**src/rtl/io_seq_pkg.sv**
```systemverilog
// Shared types, encodings and beat helpers for the IO bus sequencer.
package io_seq_pkg;

    // Sequencer FSM states.
    typedef enum logic [2:0] {
        ST_IDLE    = 3'd0,
        ST_DRIVE   = 3'd1,
        ST_WAIT    = 3'd2,
        ST_CAPTURE = 3'd3,
        ST_RESP    = 3'd4
    } seq_state_e;

    // Request size encodings as seen on req_size.
    localparam logic [1:0] SZ_BYTE  = 2'd0;
    localparam logic [1:0] SZ_WORD  = 2'd1;
    localparam logic [1:0] SZ_DWORD = 2'd2;
    localparam logic [1:0] SZ_RSVD  = 2'd3;

    // Bit positions inside control_io = {partial_write, byte_op}.
    localparam int CTRL_BYTE  = 0;
    localparam int CTRL_WRITE = 1;

    // Reserved size behaves exactly like a word access.
    function automatic logic [1:0] norm_size(input logic [1:0] size);
        logic [1:0] res;
        case (size)
            SZ_BYTE:  res = SZ_BYTE;
            SZ_WORD:  res = SZ_WORD;
            SZ_DWORD: res = SZ_DWORD;
            default:  res = SZ_WORD;
        endcase
        return res;
    endfunction

    // Address of a beat: bytes keep their address, wider accesses are
    // halfword aligned, and the second dword beat sits 2 bytes higher
    // (wrapping at 32 bits).
    function automatic logic [31:0] beat_address(input logic [31:0] addr,
                                                 input logic [1:0]  size,
                                                 input logic        beat);
        logic [31:0] base;
        if (size == SZ_BYTE) begin
            base = addr;
        end else begin
            base = {addr[31:1], 1'b0};
        end
        if (beat) begin
            return base + 32'd2;
        end else begin
            return base;
        end
    endfunction

    // Write data for a beat: low byte for bytes, low/high halfword otherwise.
    function automatic logic [15:0] beat_data(input logic [31:0] data,
                                              input logic [1:0]  size,
                                              input logic        beat);
        if (size == SZ_BYTE) begin
            return {8'h00, data[7:0]};
        end else if (beat) begin
            return data[31:16];
        end else begin
            return data[15:0];
        end
    endfunction

endpackage

```
**src/rtl/io_bus_sequencer.sv**
```systemverilog
// Request sequencer between the CPU load/store path and the memory_io port.
// One request at a time; each 16-bit beat is presented for exactly one cycle,
// loads wait out the fixed IO read latency, dwords are split into two beats.
module io_bus_sequencer
    import io_seq_pkg::*;
#(
    parameter int READ_LATENCY = 2
) (
    input  logic        main_clk,
    input  logic        reset,
    input  logic        req_valid,
    output logic        req_ready,
    input  logic        req_write,
    input  logic [1:0]  req_size,
    input  logic [31:0] req_address,
    input  logic [31:0] req_data,
    output logic        resp_valid,
    output logic [31:0] resp_data,
    output logic [31:0] address_io,
    output logic [1:0]  control_io,
    output logic [15:0] data_in_io,
    input  logic [15:0] data_out_io
);

    // WAIT lasts READ_LATENCY-1 cycles; the counter holds the remaining
    // cycles minus one. A latency below 2 skips WAIT entirely.
    localparam int CNT_W         = (READ_LATENCY > 2) ? $clog2(READ_LATENCY) : 1;
    localparam int WAIT_INIT_INT = (READ_LATENCY >= 2) ? (READ_LATENCY - 2) : 0;
    localparam logic [CNT_W-1:0] WAIT_INIT = CNT_W'(WAIT_INIT_INT);
    localparam bit SKIP_WAIT     = (READ_LATENCY < 2);

    seq_state_e         r_state;
    seq_state_e         w_next_state;
    logic               w_accept;

    logic               r_write;
    logic [1:0]         r_size;
    logic [31:0]        r_addr;
    logic [31:0]        r_data;
    logic               r_beat;
    logic [CNT_W-1:0]   r_wait_cnt;

    logic               r_req_ready;
    logic               r_resp_valid;
    logic [31:0]        r_resp_data;
    logic [31:0]        r_address_io;
    logic [1:0]         r_control_io;
    logic [15:0]        r_data_in_io;

    logic               w_more_beats;
    logic               w_src_write;
    logic [1:0]         w_src_size;
    logic [31:0]        w_src_addr;
    logic [31:0]        w_src_data;
    logic               w_drive_beat;
    logic [31:0]        w_drive_addr;
    logic [15:0]        w_drive_data;
    logic [1:0]         w_drive_ctrl;

    assign req_ready  = r_req_ready;
    assign resp_valid = r_resp_valid;
    assign resp_data  = r_resp_data;
    assign address_io = r_address_io;
    assign control_io = r_control_io;
    assign data_in_io = r_data_in_io;

    // A dword still owes its second beat while the beat flag is clear.
    assign w_more_beats = (r_size == SZ_DWORD) && !r_beat;

    // State register.
    always_ff @(posedge main_clk) begin
        if (reset) begin
            r_state <= ST_IDLE;
        end else begin
            r_state <= w_next_state;
        end
    end

    // Next-state logic and acceptance strobe.
    always_comb begin
        w_next_state = r_state;
        w_accept     = 1'b0;
        case (r_state)
            ST_IDLE: begin
                if (req_valid) begin
                    w_next_state = ST_DRIVE;
                    w_accept     = 1'b1;
                end else begin
                    w_next_state = ST_IDLE;
                end
            end
            ST_DRIVE: begin
                if (r_write) begin
                    if (w_more_beats) begin
                        w_next_state = ST_DRIVE;
                    end else begin
                        w_next_state = ST_RESP;
                    end
                end else if (SKIP_WAIT) begin
                    w_next_state = ST_CAPTURE;
                end else begin
                    w_next_state = ST_WAIT;
                end
            end
            ST_WAIT: begin
                if (r_wait_cnt == {CNT_W{1'b0}}) begin
                    w_next_state = ST_CAPTURE;
                end else begin
                    w_next_state = ST_WAIT;
                end
            end
            ST_CAPTURE: begin
                if (w_more_beats) begin
                    w_next_state = ST_DRIVE;
                end else begin
                    w_next_state = ST_RESP;
                end
            end
            ST_RESP: begin
                w_next_state = ST_IDLE;
            end
            default: begin
                w_next_state = ST_IDLE;
            end
        endcase
    end

    // Beat contents for the upcoming DRIVE cycle. On acceptance the request
    // registers are loaded at the same edge, so the raw inputs are used then.
    always_comb begin
        if (r_state == ST_IDLE) begin
            w_src_write  = req_write;
            w_src_size   = norm_size(req_size);
            w_src_addr   = req_address;
            w_src_data   = req_data;
            w_drive_beat = 1'b0;
        end else begin
            w_src_write  = r_write;
            w_src_size   = r_size;
            w_src_addr   = r_addr;
            w_src_data   = r_data;
            w_drive_beat = 1'b1;
        end
        w_drive_addr             = beat_address(w_src_addr, w_src_size, w_drive_beat);
        w_drive_data             = beat_data(w_src_data, w_src_size, w_drive_beat);
        w_drive_ctrl             = 2'b00;
        w_drive_ctrl[CTRL_BYTE]  = (w_src_size == SZ_BYTE);
        w_drive_ctrl[CTRL_WRITE] = w_src_write;
    end

    // Request latch and beat flag.
    always_ff @(posedge main_clk) begin
        if (reset) begin
            r_write <= 1'b0;
            r_size  <= SZ_BYTE;
            r_addr  <= 32'h0000_0000;
            r_data  <= 32'h0000_0000;
            r_beat  <= 1'b0;
        end else if (w_accept) begin
            r_write <= req_write;
            r_size  <= norm_size(req_size);
            r_addr  <= req_address;
            r_data  <= req_data;
            r_beat  <= 1'b0;
        end else if ((r_state != ST_IDLE) && (w_next_state == ST_DRIVE)) begin
            r_beat  <= 1'b1;
        end else begin
            r_beat  <= r_beat;
        end
    end

    // Read-latency down-counter, loaded on entry to WAIT.
    always_ff @(posedge main_clk) begin
        if (reset) begin
            r_wait_cnt <= {CNT_W{1'b0}};
        end else if ((w_next_state == ST_WAIT) && (r_state != ST_WAIT)) begin
            r_wait_cnt <= WAIT_INIT;
        end else if ((r_state == ST_WAIT) && (r_wait_cnt != {CNT_W{1'b0}})) begin
            r_wait_cnt <= r_wait_cnt - CNT_W'(1);
        end else begin
            r_wait_cnt <= r_wait_cnt;
        end
    end

    // Handshake outputs, registered from the next state.
    always_ff @(posedge main_clk) begin
        if (reset) begin
            r_req_ready  <= 1'b1;
            r_resp_valid <= 1'b0;
        end else begin
            r_req_ready  <= (w_next_state == ST_IDLE);
            r_resp_valid <= (w_next_state == ST_RESP);
        end
    end

    // Response data: cleared on acceptance, halves filled in CAPTURE.
    always_ff @(posedge main_clk) begin
        if (reset) begin
            r_resp_data <= 32'h0000_0000;
        end else if (w_accept) begin
            r_resp_data <= 32'h0000_0000;
        end else if (r_state == ST_CAPTURE) begin
            if (r_beat) begin
                r_resp_data[31:16] <= data_out_io;
            end else begin
                r_resp_data[15:0]  <= data_out_io;
            end
        end else begin
            r_resp_data <= r_resp_data;
        end
    end

    // IO port drive: one cycle per beat; address holds between beats so the
    // IO read mux stays stable while the load latency elapses.
    always_ff @(posedge main_clk) begin
        if (reset) begin
            r_address_io <= 32'h0000_0000;
            r_control_io <= 2'b00;
            r_data_in_io <= 16'h0000;
        end else if (w_next_state == ST_DRIVE) begin
            r_address_io <= w_drive_addr;
            r_control_io <= w_drive_ctrl;
            r_data_in_io <= w_drive_data;
        end else begin
            r_address_io <= r_address_io;
            r_control_io <= 2'b00;
            r_data_in_io <= 16'h0000;
        end
    end

endmodule

```
**config.mk**
```make
export PLATFORM = ihp-sg13g2
export DESIGN_NAME = io_bus_sequencer
export DESIGN_NICKNAME = d
export VERILOG_FILES = /design/src/rtl/io_seq_pkg.sv /design/src/rtl/io_bus_sequencer.sv
export SDC_FILE = /design/constraint.sdc
export NUM_CORES = 1
export LEC_CHECK = 0
export BUFFER_PORTS_ARGS = -buffer_cell sg13g2_buf_4
export CAP_MARGIN = 20
export CELL_PAD_IN_SITES_DETAIL_PLACEMENT = 0
export CELL_PAD_IN_SITES_GLOBAL_PLACEMENT = 1
export CORE_ASPECT_RATIO = 1.25
export CORE_MARGIN = 30
export CORE_UTILIZATION = 48
export CTS_BUF_LIST = sg13g2_buf_8
export CTS_CLUSTER_SIZE = 8
export DETAILED_ROUTE_END_ITERATION = 10
export PLACE_DENSITY_LB_ADDON = 0.1
export SETUP_SLACK_MARGIN = 0.05
export SLEW_MARGIN = 0
export SYNTH_ARGS = -nofsm -noshare
export SYNTH_HDL_FRONTEND = slang
export SYNTH_SLANG_ARGS = --single-unit
```
**constraint.sdc**
```tcl
create_clock -name main_clk -period 3.5 [get_ports main_clk]
set_clock_uncertainty 0.1 [all_clocks]
set_input_delay 0.525 -clock main_clk [delete_from_list [all_inputs] [get_ports main_clk]]
set_output_delay 0.525 -clock main_clk [all_outputs]
set_load 0.005 [all_outputs]
```
=== Word-level counts from Yosys, hierarchy flattened ===
Cells that the tools add are included.

* Bits in latches: 0
* Bits in read-only memories: 0
* Output and inout port bits: 84
* Memories: 0
* Input bits: 86
* Register bits after elaboration: 156
* Bits in writable memories: 0
* Logic and storage cells: 60

* Bitwise logic cells: 2
* Divide/modulo/power cells: 0
* Multiplexer cells: 16
* Shifts and indexed selects: 0
* Multipliers: 0
* Equality and inequality tests: 9
* Reduce and logical (&&, ||, !) cells: 16
* Add/subtract/negate cells: 2
* Magnitude comparators: 0

{| class="wikitable"
|+ Operators with widths
! cell !! count
|-
| $mux W32 || 3
|-
| $add A32 B2 Y32 const B || 1
|-
| $mux W16 || 1
|-
| $pmux W3 S4 || 1
|-
| $eq A3 B2 Y1 const B || 3
|-
| $mux W8 || 1
|-
| $eq A3 B1 Y1 const B || 2
|-
| $logic_not A3 Y1 || 2
|-
| $mux W1 || 6
|-
| $mux W3 || 2
|-
| $reduce_or A2 Y1 || 3
|-
| $eq A2 B2 Y1 const B || 2
|-
| $logic_and A1 B1 Y1 || 4
|-
| $logic_not A2 Y1 || 2
|-
| $pmux W2 S2 || 1
|-
| $reduce_and A2 Y1 || 2
|-
| $eq A3 B3 Y1 const B || 1
|-
| $ne A3 B2 Y1 const B || 1
|-
| $reduce_bool A3 Y1 || 1
|-
| $reduce_or A3 Y1 || 1
|-
| $mux W2 || 1
|-
| $not A1 Y1 || 2
|-
| $logic_not A1 Y1 || 1
|-
| $sub A1 B1 Y1 const B || 1
|}

=== Longest topological paths before layout ===
Gate-level depths: netlist of run 1.

* Depth after elaboration: 8
* Gate-level depth with buffers: 10
* Gate-level depth less buffers: 6

=== Worst setup path before layout of run 1 ===
No wires, ideal clock.

* Kind: input-to-reg
* From: in req_address[17]
* To: reg r_address_io[31], in the netlist address_io[31]
* Library setup time: 0.123 ns
* Buffers on the path: 1
* Required time: 3.277 ns
* Arrival time: 1.337 ns
* Stages on the path: 7
* Slack: 1.941 ns
* Cells stage by stage: and4_1 > and4_1 > a22oi_1 > buf_2 > or3_1 > a221oi_1 > nor2_1

* Word-level cells in the longest chain between the ends: 3

{| class="wikitable"
|+ Ends and longest elaborated chain
! element !! RTL line !! text
|-
| from (decl) || io_bus_sequencer.sv:15 || <nowiki>input logic [31:0] req_address,</nowiki>
|-
| $mux W32 || io_bus_sequencer.sv:131 || <nowiki>if (r_state == ST_IDLE) begin</nowiki>
|-
| $add A32 B2 Y32 || io_seq_pkg.sv:48 || <nowiki>return base + 32'd2;</nowiki>
|-
| $mux W32 || io_seq_pkg.sv:47 || <nowiki>if (beat) begin</nowiki>
|-
| to (signal assigned) || io_bus_sequencer.sv:221 || <nowiki>r_address_io <= w_drive_addr;</nowiki>
|-
| to (signal assigned) || io_bus_sequencer.sv:225 || <nowiki>r_address_io <= r_address_io;</nowiki>
|-
| to (decl) || io_bus_sequencer.sv:46 || <nowiki>logic [31:0] r_address_io;</nowiki>
|}

No other way between the ends.
A chain may end at the register's enable or synchronous reset.

=== Worst setup path in the final report of run 1 ===
* From: reg r_state[1]
* To: reg r_address_io[5], in the netlist address_io[5]

* Word-level cells in the longest chain between the ends: 6
* Elaborated cells on any way between the ends: 12
* Those cells by class: add/sub: 1; eq/ne: 4; mux: 5; reduce/logical: 2

{| class="wikitable"
|+ Ends and longest elaborated chain
! element !! RTL line !! text
|-
| from (decl) || io_bus_sequencer.sv:32 || <nowiki>seq_state_e r_state;</nowiki>
|-
| from (signal assigned) || io_bus_sequencer.sv:75 || <nowiki>r_state <= w_next_state;</nowiki>
|-
| $logic_not A3 Y1 || io_bus_sequencer.sv:83, io_bus_sequencer.sv:131 ||
|-
| $mux W2 || io_bus_sequencer.sv:131 ||
|-
| $logic_not A2 Y1 || io_seq_pkg.sv:42 || <nowiki>if (size == SZ_BYTE) begin</nowiki>
|-
| $mux W1 || io_seq_pkg.sv:42 ||
|-
| $add A32 B2 Y32 || io_seq_pkg.sv:48 ||
|-
| $mux W32 || io_seq_pkg.sv:47 ||
|}

Several ways; a longest one is shown, not always the timed one.

==> summary.txt, run 1 <==
Clock tree
  • Post-cts sizing count: 0
  • # hold bufs at CTS: 0
  • Number of clock sinks: 147
  • Worst-skew pair later-pin latency: 0.30 ns
  • Post CTS Setup Buffer Count: 0
  • Root buffer cell: buf_8
  • Clock buffer depth: 3
  • Depth of the CTS H-tree: 5
  • Clock transition at the registers of the reported paths: 0.03 ns
  • Cts bufs inserted: 49
  • CTS tree: built

Critical path
  • CP cell instances: nor3_2 > buf_1 > nand2_1 > buf_1 > buf_1 > buf_1 > a221oi_1 > a21oi_1 > nor2_1
  • WP buf/inv: 4
  • Arrival @ worst endpoint: 1.97 ns
  • Required @ worst endpoint: 3.58 ns
  • Critical path type: reg2reg
  • Max incr delay on CP: 0.24 ns
  • Slowest cell on the critical path: dfrbpq_1
  • Crit Path Max Fanout: 8
  • Critical Path Most Common Cell: buf_1
  • CP Launch Type: flop
  • Critical Path Sink Type: flop
  • Critical path's top delay family: buffers and inverters

Route
  • Drt via density: 5.40
  • Routed via count: 6492
  • Per-cell routed wire length: 26.8 um
  • Post-route DRC: 0
  • Total detailed-routing wirelength: 32.2 mm
  • DRT Pass-1 Iters: 4
  • Final antenna-violating net count: 0
  • Initial detailed-routing violation count: 286

Power
  • Clock share of power: 34.6%
  • Sequential share of power: 54.5%
  • Part of the power in combinational logic: 10.9%
  • Lkg Pwr: 709 nW
  • Tot Pwr: 4.56 mW
  • Sw Ratio: 19.3%
  • Peak supply drop: 3.58 mV
  • Pint: 3.68 mW
  • P_sw: 0.882 mW
  • Total power per unit cell area: 254 nW/um^2

Floorplan
  • Tap cells: 0
  • Row count: 49
  • I/O pins: 170
  • Die Span X: 210 um
  • Die Area: 52100 um^2
  • Die Ht: 248 um
  • Initial Utilization: 48.8%
  • Core area: 27700 um^2

Logic synthesis
  • Yosys reg bits: 147
  • Syn Area/Cell: 16.3 um^2
  • Main synth FF type: dfrbpq_1
  • Synthesis Warnings: 1
  • Mapped Area: 13500 um^2
  • Register area share after synthesis: 53.2%
  • Mapped Cells: 828
  • Number of unique standard cell types used by synthesis: 36

Global route
  • Initial antenna violation count: 0
  • Remaining Overflow, GRT: 0
  • Vias in the first global route: 6803
  • Total track usage: 8.21%
  • Global-route wire length before repair: 48.6 mm
  • Largest net degree at the start of global routing: 17

Hold path
  • Hold WC Path Type: reg2reg

Timing
  • Pins Over Slew Limit: 0
  • Tcrit/Tclk final: 53.9%
  • Slew headroom: 83.4%
  • Final Setup Violations: 0
  • Endpoints failing hold: 0
  • Fmax: 0.530 GHz
  • Worst Tran Pin Value: 0.417 ns
  • Unrepaired setup endpoints after global routing: false
  • Fin crit period: 1.89 ns
  • Max-fanout violation count: 1
  • Setup TNS: 0 ns

Layout
  • Non-filler cells, final: 1202
  • Area Growth Syn to Fin: 32.7%
  • Nets: 1277
  • Diode count: 0
  • Layout cell share with drive strength beyond 1: 19.2%

Outcome
  • Status: finished with violations
  • Failing checks: fanout limit

Placement
  • Gp weighted congestion: 0.554
  • Post-DP HPWL: 25.8 mm
  • Port buffer count: 169
  • Placed Cells: 1140

Job
  • Max-cap violations: 0
-- logic make-up (layout without fill, tap and decap cells) --
group	count (synthesis)	after routing	share of synthesized area [%]
AO/OA/AOI/OAI	177	177	12.7
XOR/XNOR	23	23	2.47
buffers and inverters	87	315	6.59
flip-flops	147	147	53.2
multiplexers	12	12	1.61
other	1	147	0.0536
AND/OR/NAND/NOR	381	381	23.4
-- power by group through the flow --
stage | registers, mW | clock network, mW | logic (mW)
after floorplan | 2.48 | 0 | 0.310
after global placement | 2.50 | 0 | 0.499
after detailed placement | 2.50 | 0 | 0.502
after CTS | 2.49 | 1.60 | 0.503
after global routing | 2.49 | 1.68 | 0.561
final | 2.48 | 1.58 | 0.498
-- tightest hold or removal path: stages (launching register included) --
cell and delay (ns):
dfrbpq_1 0.16, inv_1 0.04, nor3_1 0.04
-- stage by stage --
step | area, um^2 | worst slack [ns] | hold slack (ns) | utilization [%]
after floorplan | 14600 | 1.94 | 0.157 | -
after global placement | 16700 | 1.59 | 0.175 | 60.4
after detailed placement | 16700 | 1.59 | 0.180 | 60.4
after CTS | 18000 | 1.61 | 0.187 | 64.8
after global routing | 18000 | 1.47 | 0.203 | 64.8
final | 18000 | 1.61 | 0.185 | 64.8
-- cell type report --
class / instances / area [um^2]
Fill cell: 1473 / 9770
Sequential cell: 147 / 7200
Multi-Input combinational cell: 593 / 5440
Timing Repair Buffer: 240 / 2970
Clock buffer: 49 / 1160
Tie cell: 147 / 1070
Clock inverter: 13 / 70.8
Inverter: 13 / 70.8
-- routing by layer --
| metal | vias up | global-route usage (%) | wire length [um] |
|---|---|---|---|
| Metal5 | - | 0 | 0 |
| Metal1 | 3508 | - | - |
| Metal2 | 2871 | 20.8 | 17000 |
| Metal3 | 113 | 12.8 | 14300 |
| Metal4 | 0 | 0.142 | 910 |
-- cells in the final DEF (no fill, tap or decap), drive strengths merged, types with 3 or more instances in the layout --
cell type / n
nand3: 21
dfrbpq: 147
nand3b: 4
nor2: 53
or3: 3
buf: 289
a21oi: 129
mux2: 12
and4: 7
or2: 4
tiehi: 147
xnor2: 15
o21ai: 21
and3: 3
nor2b: 3
and2: 7
nand2b: 3
nor3: 23
inv: 26
a221oi: 16
nor4: 7
nand4: 14
xor2: 8
a22oi: 9
nand2: 227
-- sequential cells by signal, summed over array words and instances, names as in the netlist, 2 cells and up --
| register | flops |
|---|---|
| address_io | 32 |
| r_addr | 32 |
| resp_data | 32 |
| r_data | 24 |
| data_in_io | 16 |
| r_state | 3 |
| control_io | 2 |
| r_size | 2 |
-- cells in the mapped netlist (8+ instances only) --
master,instances,share of area [%]
mux2_1,12,1.6
o21ai_1,21,1.4
nand2_1,225,12
xnor2_1,15,1.6
a21oi_1,128,8.6
dfrbpq_1,147,53
inv_1,13,0.52
buf_8,9,1.6
nor3_1,22,1.5
nand4_1,14,1.1
nand3_1,21,1.4
a22oi_1,9,0.72
xor2_1,8,0.86
buf_1,42,2.3
buf_2,11,0.74
buf_4,11,1.2
nor2_1,50,2.7
a221oi_1,16,1.7
-- worst paths after layout --
check,from,to,slack (ns),cells after the start
setup / recovery,r_state[1],address_io[5],1.61,9
hold / removal,r_wait_cnt,r_wait_cnt,0.19,2
setup reg to reg,r_state[1],address_io[5],1.61,9
hold reg to reg,r_wait_cnt,r_wait_cnt,0.19,2
No activity file was read; power rests on OpenSTA's default activity.
==> inputs of run 2 (changes only) <==
--- a/config.mk
+++ b/config.mk
@@ -11,7 +11,7 @@
 export CELL_PAD_IN_SITES_GLOBAL_PLACEMENT = 1
 export CORE_ASPECT_RATIO = 1.25
 export CORE_MARGIN = 30
-export CORE_UTILIZATION = 48
+export CORE_UTILIZATION = 40
 export CTS_BUF_LIST = sg13g2_buf_8
 export CTS_CLUSTER_SIZE = 8
 export DETAILED_ROUTE_END_ITERATION = 10
==> constraint.sdc (replaced) <==
create_clock -name main_clk -period 1.62 [get_ports main_clk]
set_clock_uncertainty 0.1 [all_clocks]
set_input_delay 0.243 -clock main_clk [delete_from_list [all_inputs] [get_ports main_clk]]
set_output_delay 0.243 -clock main_clk [all_outputs]
set_load 0.005 [all_outputs]
==> run 2 against run 1 <==
The run still ends with fanout limit unresolved. Fmax rose by 26%. Die area is 15% higher. Non-clock buffer count grew 86. Count of clock-buffer cells in the layout unchanged. Sequential share of layout area down 2.4 points. Clock power increased by 120%. Sequential power increased by 120%. Final cell count grew 7.2%. Highest routed layer unchanged.
==> summary.txt, run 2 (synthesis gave the netlist of run 1 again) <==
Hold path
  • Hold WC Path Type: in2reg

Clock tree
  • Number of clock sinks: 147
  • Clock buffer depth: 3
  • CTS tree: built
  • Worst-skew pair later-pin latency: 0.30 ns
  • Depth of the CTS H-tree: 5
  • Clock transition at the registers of the reported paths: 0.03 ns
  • Cts bufs inserted: 49
  • Root buffer cell: buf_8

Layout
  • Layout cell share with drive strength beyond 1: 20.3%
  • Area Growth Syn to Fin: 41.2%
  • Reg area: 7200 um^2
  • Multi-input gate area: 5440 um^2
  • Nets: 1363
  • Non-filler cells, final: 1288
  • Util after Layout: 57.0%
  • Filler Cells Inserted: 1854
  • Commonest non-fill, non-tap cell in the layout: nand2_1
  • Commonest non-fill, non-tap cells in the layout: nand2_1 (225), buf_4 (179), tiehi (147), dfrbpq_1 (145), a21oi_1 (128)
  • Final Cell Area: 19100 um^2
  • Diode count: 0

Floorplan
  • Tap cells: 0
  • Die Ht: 266 um
  • Die Area: 59700 um^2
  • Die Span X: 225 um
  • Core area: 33500 um^2
  • Initial Utilization: 40.4%
  • I/O pins: 170
  • Row count: 54

Critical path
  • Required @ worst endpoint: 1.70 ns
  • Critical path type: reg2reg
  • Arrival @ worst endpoint: 1.58 ns
  • CP Launch Type: flop
  • Crit Path Max Fanout: 8
  • Critical Path Sink Type: flop

Timing
  • Fin crit period: 1.50 ns
  • Unrepaired setup endpoints after global routing: true
  • Worst Tran Pin Value: 0.320 ns
  • Endpoints failing hold: 0
  • Final Setup Violations: 0
  • Pins Over Slew Limit: 0
  • Slew headroom: 87.2%
  • Max-fanout violation count: 1
  • Fmax: 0.667 GHz
  • Tcrit/Tclk final: 92.5%
  • Final setup margin: 0.121 ns

Placement
  • DP Area: 17100 um^2
  • Pre-CTS setup slack: -0.0112 ns
  • Placed Cells: 1178
  • Gp weighted congestion: 0.545
  • Port buffer count: 169
  • Post-DP HPWL: 27.6 mm

Global route
  • Largest net degree at the start of global routing: 17
  • Remaining Overflow, GRT: 0
  • Vias in the first global route: 7217
  • Initial antenna violation count: 0
  • Global-route wire length before repair: 51.7 mm
  • Total track usage: 7.65%

Route
  • Metal3 WL: 14.9 mm
  • Routed via count: 6842
  • Total detailed-routing wirelength: 34.3 mm
  • Post-route DRC: 0
  • Metal4 routed WL: 719 um
  • WL Metal2: 18.7 mm
  • Drt via density: 5.31
  • DRT Pass-1 Iters: 5
  • Initial detailed-routing violation count: 339
  • Per-cell routed wire length: 26.6 um
  • Final antenna-violating net count: 0

Power
  • P_sw: 1.96 mW
  • Lkg Pwr: 1020 nW
  • Peak supply drop: 9.21 mV
  • Tot Pwr: 10.0 mW
  • Clock share of power: 34.1%
  • Total power per unit cell area: 525 nW/um^2
  • Sw Ratio: 19.6%
  • Sequential share of power: 53.3%
  • Pint: 8.07 mW
  • Part of the power in combinational logic: 12.6%

Outcome
  • Status: finished with violations
  • Failing checks: fanout limit

Job
  • Max-cap violations: 0
## run 2: per-layer routing
metal	global-route usage (%)	vias up	part of all wire, %
Metal1	-	3683	-
Metal2	19.7	3055	54
Metal3	11.8	104	44
Metal4	0.0663	0	2.1
Metal5	0	-	0
## run 2: worst paths after layout
path / startpoint / end / slack (ns) / depth (start not counted)
worst max-delay path: r_state[2] / address_io[31] / 0.12 / 7
worst min-delay path: req_size[0] / r_size[0] / 0.02 / 3
worst max register to register: r_state[2] / address_io[31] / 0.12 / 7
worst min register to register: r_wait_cnt / r_wait_cnt / 0.18 / 2
## run 2: power by group through the flow
stage | Clock [mW] | Sequential, mW | Combinational (mW)
2_1_floorplan | 0 | 5.35 | 0.670
3_3_place_gp | 0 | 5.39 | 1.18
3_5_place_dp | 0 | 5.39 | 1.18
4_1_cts | 3.47 | 5.35 | 1.24
5_1_grt | 3.64 | 5.37 | 1.41
6_report | 3.42 | 5.35 | 1.26
## run 2: final cells by class
type | count | share of cell area (%)
multi-input cells | 593 | 28.4
clock buffers | 49 | 6.05
inverters | 13 | 0.370
clock inverters | 13 | 0.370
flip-flops and latches | 147 | 37.7
repair buffers | 326 | 21.5
tie cells | 147 | 5.58
## run 2: worst max-delay path, stage by stage (launching register included)
cell and delay [ns]:
dfrbpq_2 0.22, or3_2 0.24, nor4_2 0.20, a22oi_1 0.11, buf_2 0.13, or3_1 0.15
a221oi_1 0.16, nor2_1 0.06
## run 2: stage by stage
step | hold slack [ns] | setup TNS [ns]
floorplan | 0.157 | 0
global placement | 0.173 | 0
detailed placement | 0.170 | -0.0112
CTS | 0.000444 | 0
global route | 0.000277 | 0
finish | 0.0197 | 0
## run 2: repair_timing
item                       CTS  global route
resized for setup            4             9
hold buffers                32            10
hold endpoints to repair    39            11
cloned                       0             0
setup buffers                3             3
pin swaps                    1             5
setup endpoints to repair    8            85
==> inputs of run 3 (changes only) <==
--- a/config.mk
+++ b/config.mk
@@ -9,7 +9,7 @@
 export CAP_MARGIN = 20
 export CELL_PAD_IN_SITES_DETAIL_PLACEMENT = 0
 export CELL_PAD_IN_SITES_GLOBAL_PLACEMENT = 1
-export CORE_ASPECT_RATIO = 1.25
+export CORE_ASPECT_RATIO = 1.1
 export CORE_MARGIN = 30
 export CORE_UTILIZATION = 40
 export CTS_BUF_LIST = sg13g2_buf_8
==> run 3 against run 2 <==
The run still ends with fanout limit unresolved. Routed wire length is 1.2% higher. Sequential power about the same. Sequential share of layout area shrank 0.40 points. Via count is 0.28% higher. Clock power hardly changed. Setup slack got worse by 0.026 ns. First-iteration DRC count is 12% higher. Final cell count rose by 0.93%. Critical path type unchanged. Critical endpoint is now address_io[28].
==> summary.txt, run 3 (synthesis gave the netlist of run 1 again) <==
Outcome
  • Status: finished with violations
  • Failing checks: fanout limit

Critical path
  • Capturing point of the worst reg2reg path: address_io[28]
  • Critical Path Sink Type: flop
  • Max incr delay on CP: 0.20 ns
  • Arrival @ worst endpoint: 1.59 ns
  • Reg2Reg Depth: 8
  • CP cell instances: nor3_2 > buf_8 > and4_1 > a22oi_1 > buf_2 > nor4_2 > xnor2_1 > a221oi_1
  • CP Launch Type: flop
  • Reg2reg setup slack: 0.09 ns
  • Worst flop-to-flop path startpoint: r_state[0]
  • Slowest cell on the critical path: dfrbpq_2
  • Critical path's top delay family: simple AND/OR/NAND/NOR gates
  • Crit Path Max Fanout: 6
  • WP buf/inv: 2
  • Required @ worst endpoint: 1.69 ns
  • Critical path type: reg2reg

Route
  • WL Metal2: 18.9 mm
  • Final antenna-violating net count: 0
  • Routed via count: 6861
  • Per-cell routed wire length: 26.7 um
  • DRT Pass-1 Iters: 4
  • Total detailed-routing wirelength: 34.7 mm
  • Drt via density: 5.28
  • Initial detailed-routing violation count: 380
  • Metal3 WL: 15.3 mm
  • Metal4 routed WL: 531 um
  • Post-route DRC: 0

Timing
  • Max-fanout violation count: 1
  • Endpoints failing hold: 0
  • Final Setup Violations: 0
  • Pins Over Slew Limit: 0
  • Tcrit/Tclk final: 94.1%
  • Fmax: 0.656 GHz
  • Setup TNS: 0 ns
  • Final setup margin: 0.0949 ns
  • Worst hold slack: 0.0209 ns
  • Fin crit period: 1.53 ns
  • Slew headroom: 91.0%
  • Worst Tran Pin Value: 0.226 ns
  • Unrepaired setup endpoints after global routing: true

Floorplan
  • Tap cells: 0
  • Core area: 33000 um^2
  • Die Area: 59500 um^2
  • Die Span X: 235 um
  • Initial Utilization: 41.0%
  • Row count: 50
  • I/O pins: 170
  • Die Ht: 253 um

Global route
  • Total track usage: 7.70%
  • Remaining Overflow, GRT: 0
  • Vias in the first global route: 7289
  • Global-route wire length before repair: 51.9 mm
  • Largest net degree at the start of global routing: 17
  • Initial antenna violation count: 0

Placement
  • Port buffer count: 169
  • DP Area: 17100 um^2
  • Pre-CTS setup slack: 0.0290 ns
  • Gp weighted congestion: 0.542
  • Placed Cells: 1169
  • Post-DP HPWL: 27.2 mm

Clock tree
  • CTS tree: built
  • Cts bufs inserted: 49
  • Clock buffer depth: 3
  • Root buffer cell: buf_8
  • Number of clock sinks: 147
  • Worst-skew pair later-pin latency: 0.31 ns
  • Depth of the CTS H-tree: 5
  • Clock transition at the registers of the reported paths: 0.03 ns

Job
  • Max-cap violations: 0

Power
  • Peak supply drop: 13.3 mV
  • Lkg Pwr: 979 nW
  • Total power per unit cell area: 520 nW/um^2
  • Tot Pwr: 10.0 mW

Layout
  • Nets: 1375
  • Layout cell share with drive strength beyond 1: 20.5%
  • Diode count: 0
  • Commonest non-fill, non-tap cell in the layout: nand2_1
  • Area Growth Syn to Fin: 42.7%
  • Filler Cells Inserted: 1834
  • Util after Layout: 58.5%
  • Commonest non-fill, non-tap cells in the layout: nand2_1 (225), buf_4 (176), tiehi (147), dfrbpq_1 (146), a21oi_1 (127)
  • Non-filler cells, final: 1300
  • Final Cell Area: 19300 um^2

Hold path
  • Min-delay src: req_address[7]
  • Hold WC Path Type: in2reg
  • Hold Path Sink: r_addr[7]
  • WHS Path Cells: 3
## run 3: how the worst max path moves through the flow
| stage | from | to | cells after the start |
|---|---|---|---|
| 6_report | r_state[0] | address_io[28] | 8 |
| 5_1_grt | r_state[0] | address_io[28] | 8 |
| 4_1_cts | r_state[1] | address_io[8] | 8 |
| 3_5_place_dp | r_state[0] | address_io[8] | 8 |
| 3_3_place_gp | r_state[0] | address_io[8] | 8 |
| 2_1_floorplan | r_state[2] | address_io[31] | 9 |
## run 3: repair_timing
item	4_1_cts	5_1_grt
hold endpoints to repair	42	18
setup buffers	0	17
pin swaps	0	10
setup endpoints to repair	5	44
hold buffers	35	17
gates cloned	0	0
gates resized for setup	1	13
## run 3: final cells by class
type / count / area, um^2 / share of cell area (%)
clock buffer: 49 / 1160 / 5.98
clock inverter: 13 / 70.8 / 0.366
inverter: 13 / 70.8 / 0.366
multi-input combinational: 593 / 5460 / 28.3
sequential: 147 / 7200 / 37.3
tie: 147 / 1070 / 5.52
timing repair buffer: 338 / 4280 / 22.2
## run 3: worst register-to-register path, delay by kind of cell (launching register included)
family,cells,stage delay [ns]
buffers and inverters,2,0.27
XOR/XNOR,1,0.12
flip-flops,1,0.20
AO/OA/AOI/OAI,2,0.22
AND/OR/NAND/NOR,3,0.49
## run 3: where the power goes
| group | total, mW | switching (mW) | internal [mW] |
|---|---|---|---|
| Combinational | 1.28 | 0.664 | 0.615 |
| Clock | 3.41 | 1.17 | 2.23 |
| Sequential | 5.36 | 0.114 | 5.24 |
| Total | 10.0 | 1.95 | 8.09 |
## run 3: routing by layer
layer / vias up / GRT usage, % / part of all wire [%]
Metal1: 3694 / - / -
Metal2: 3089 / 19.1 / 54
Metal3: 78 / 12.2 / 44
Metal4: 0 / 0.0863 / 1.5
Metal5: - / 0 / 0
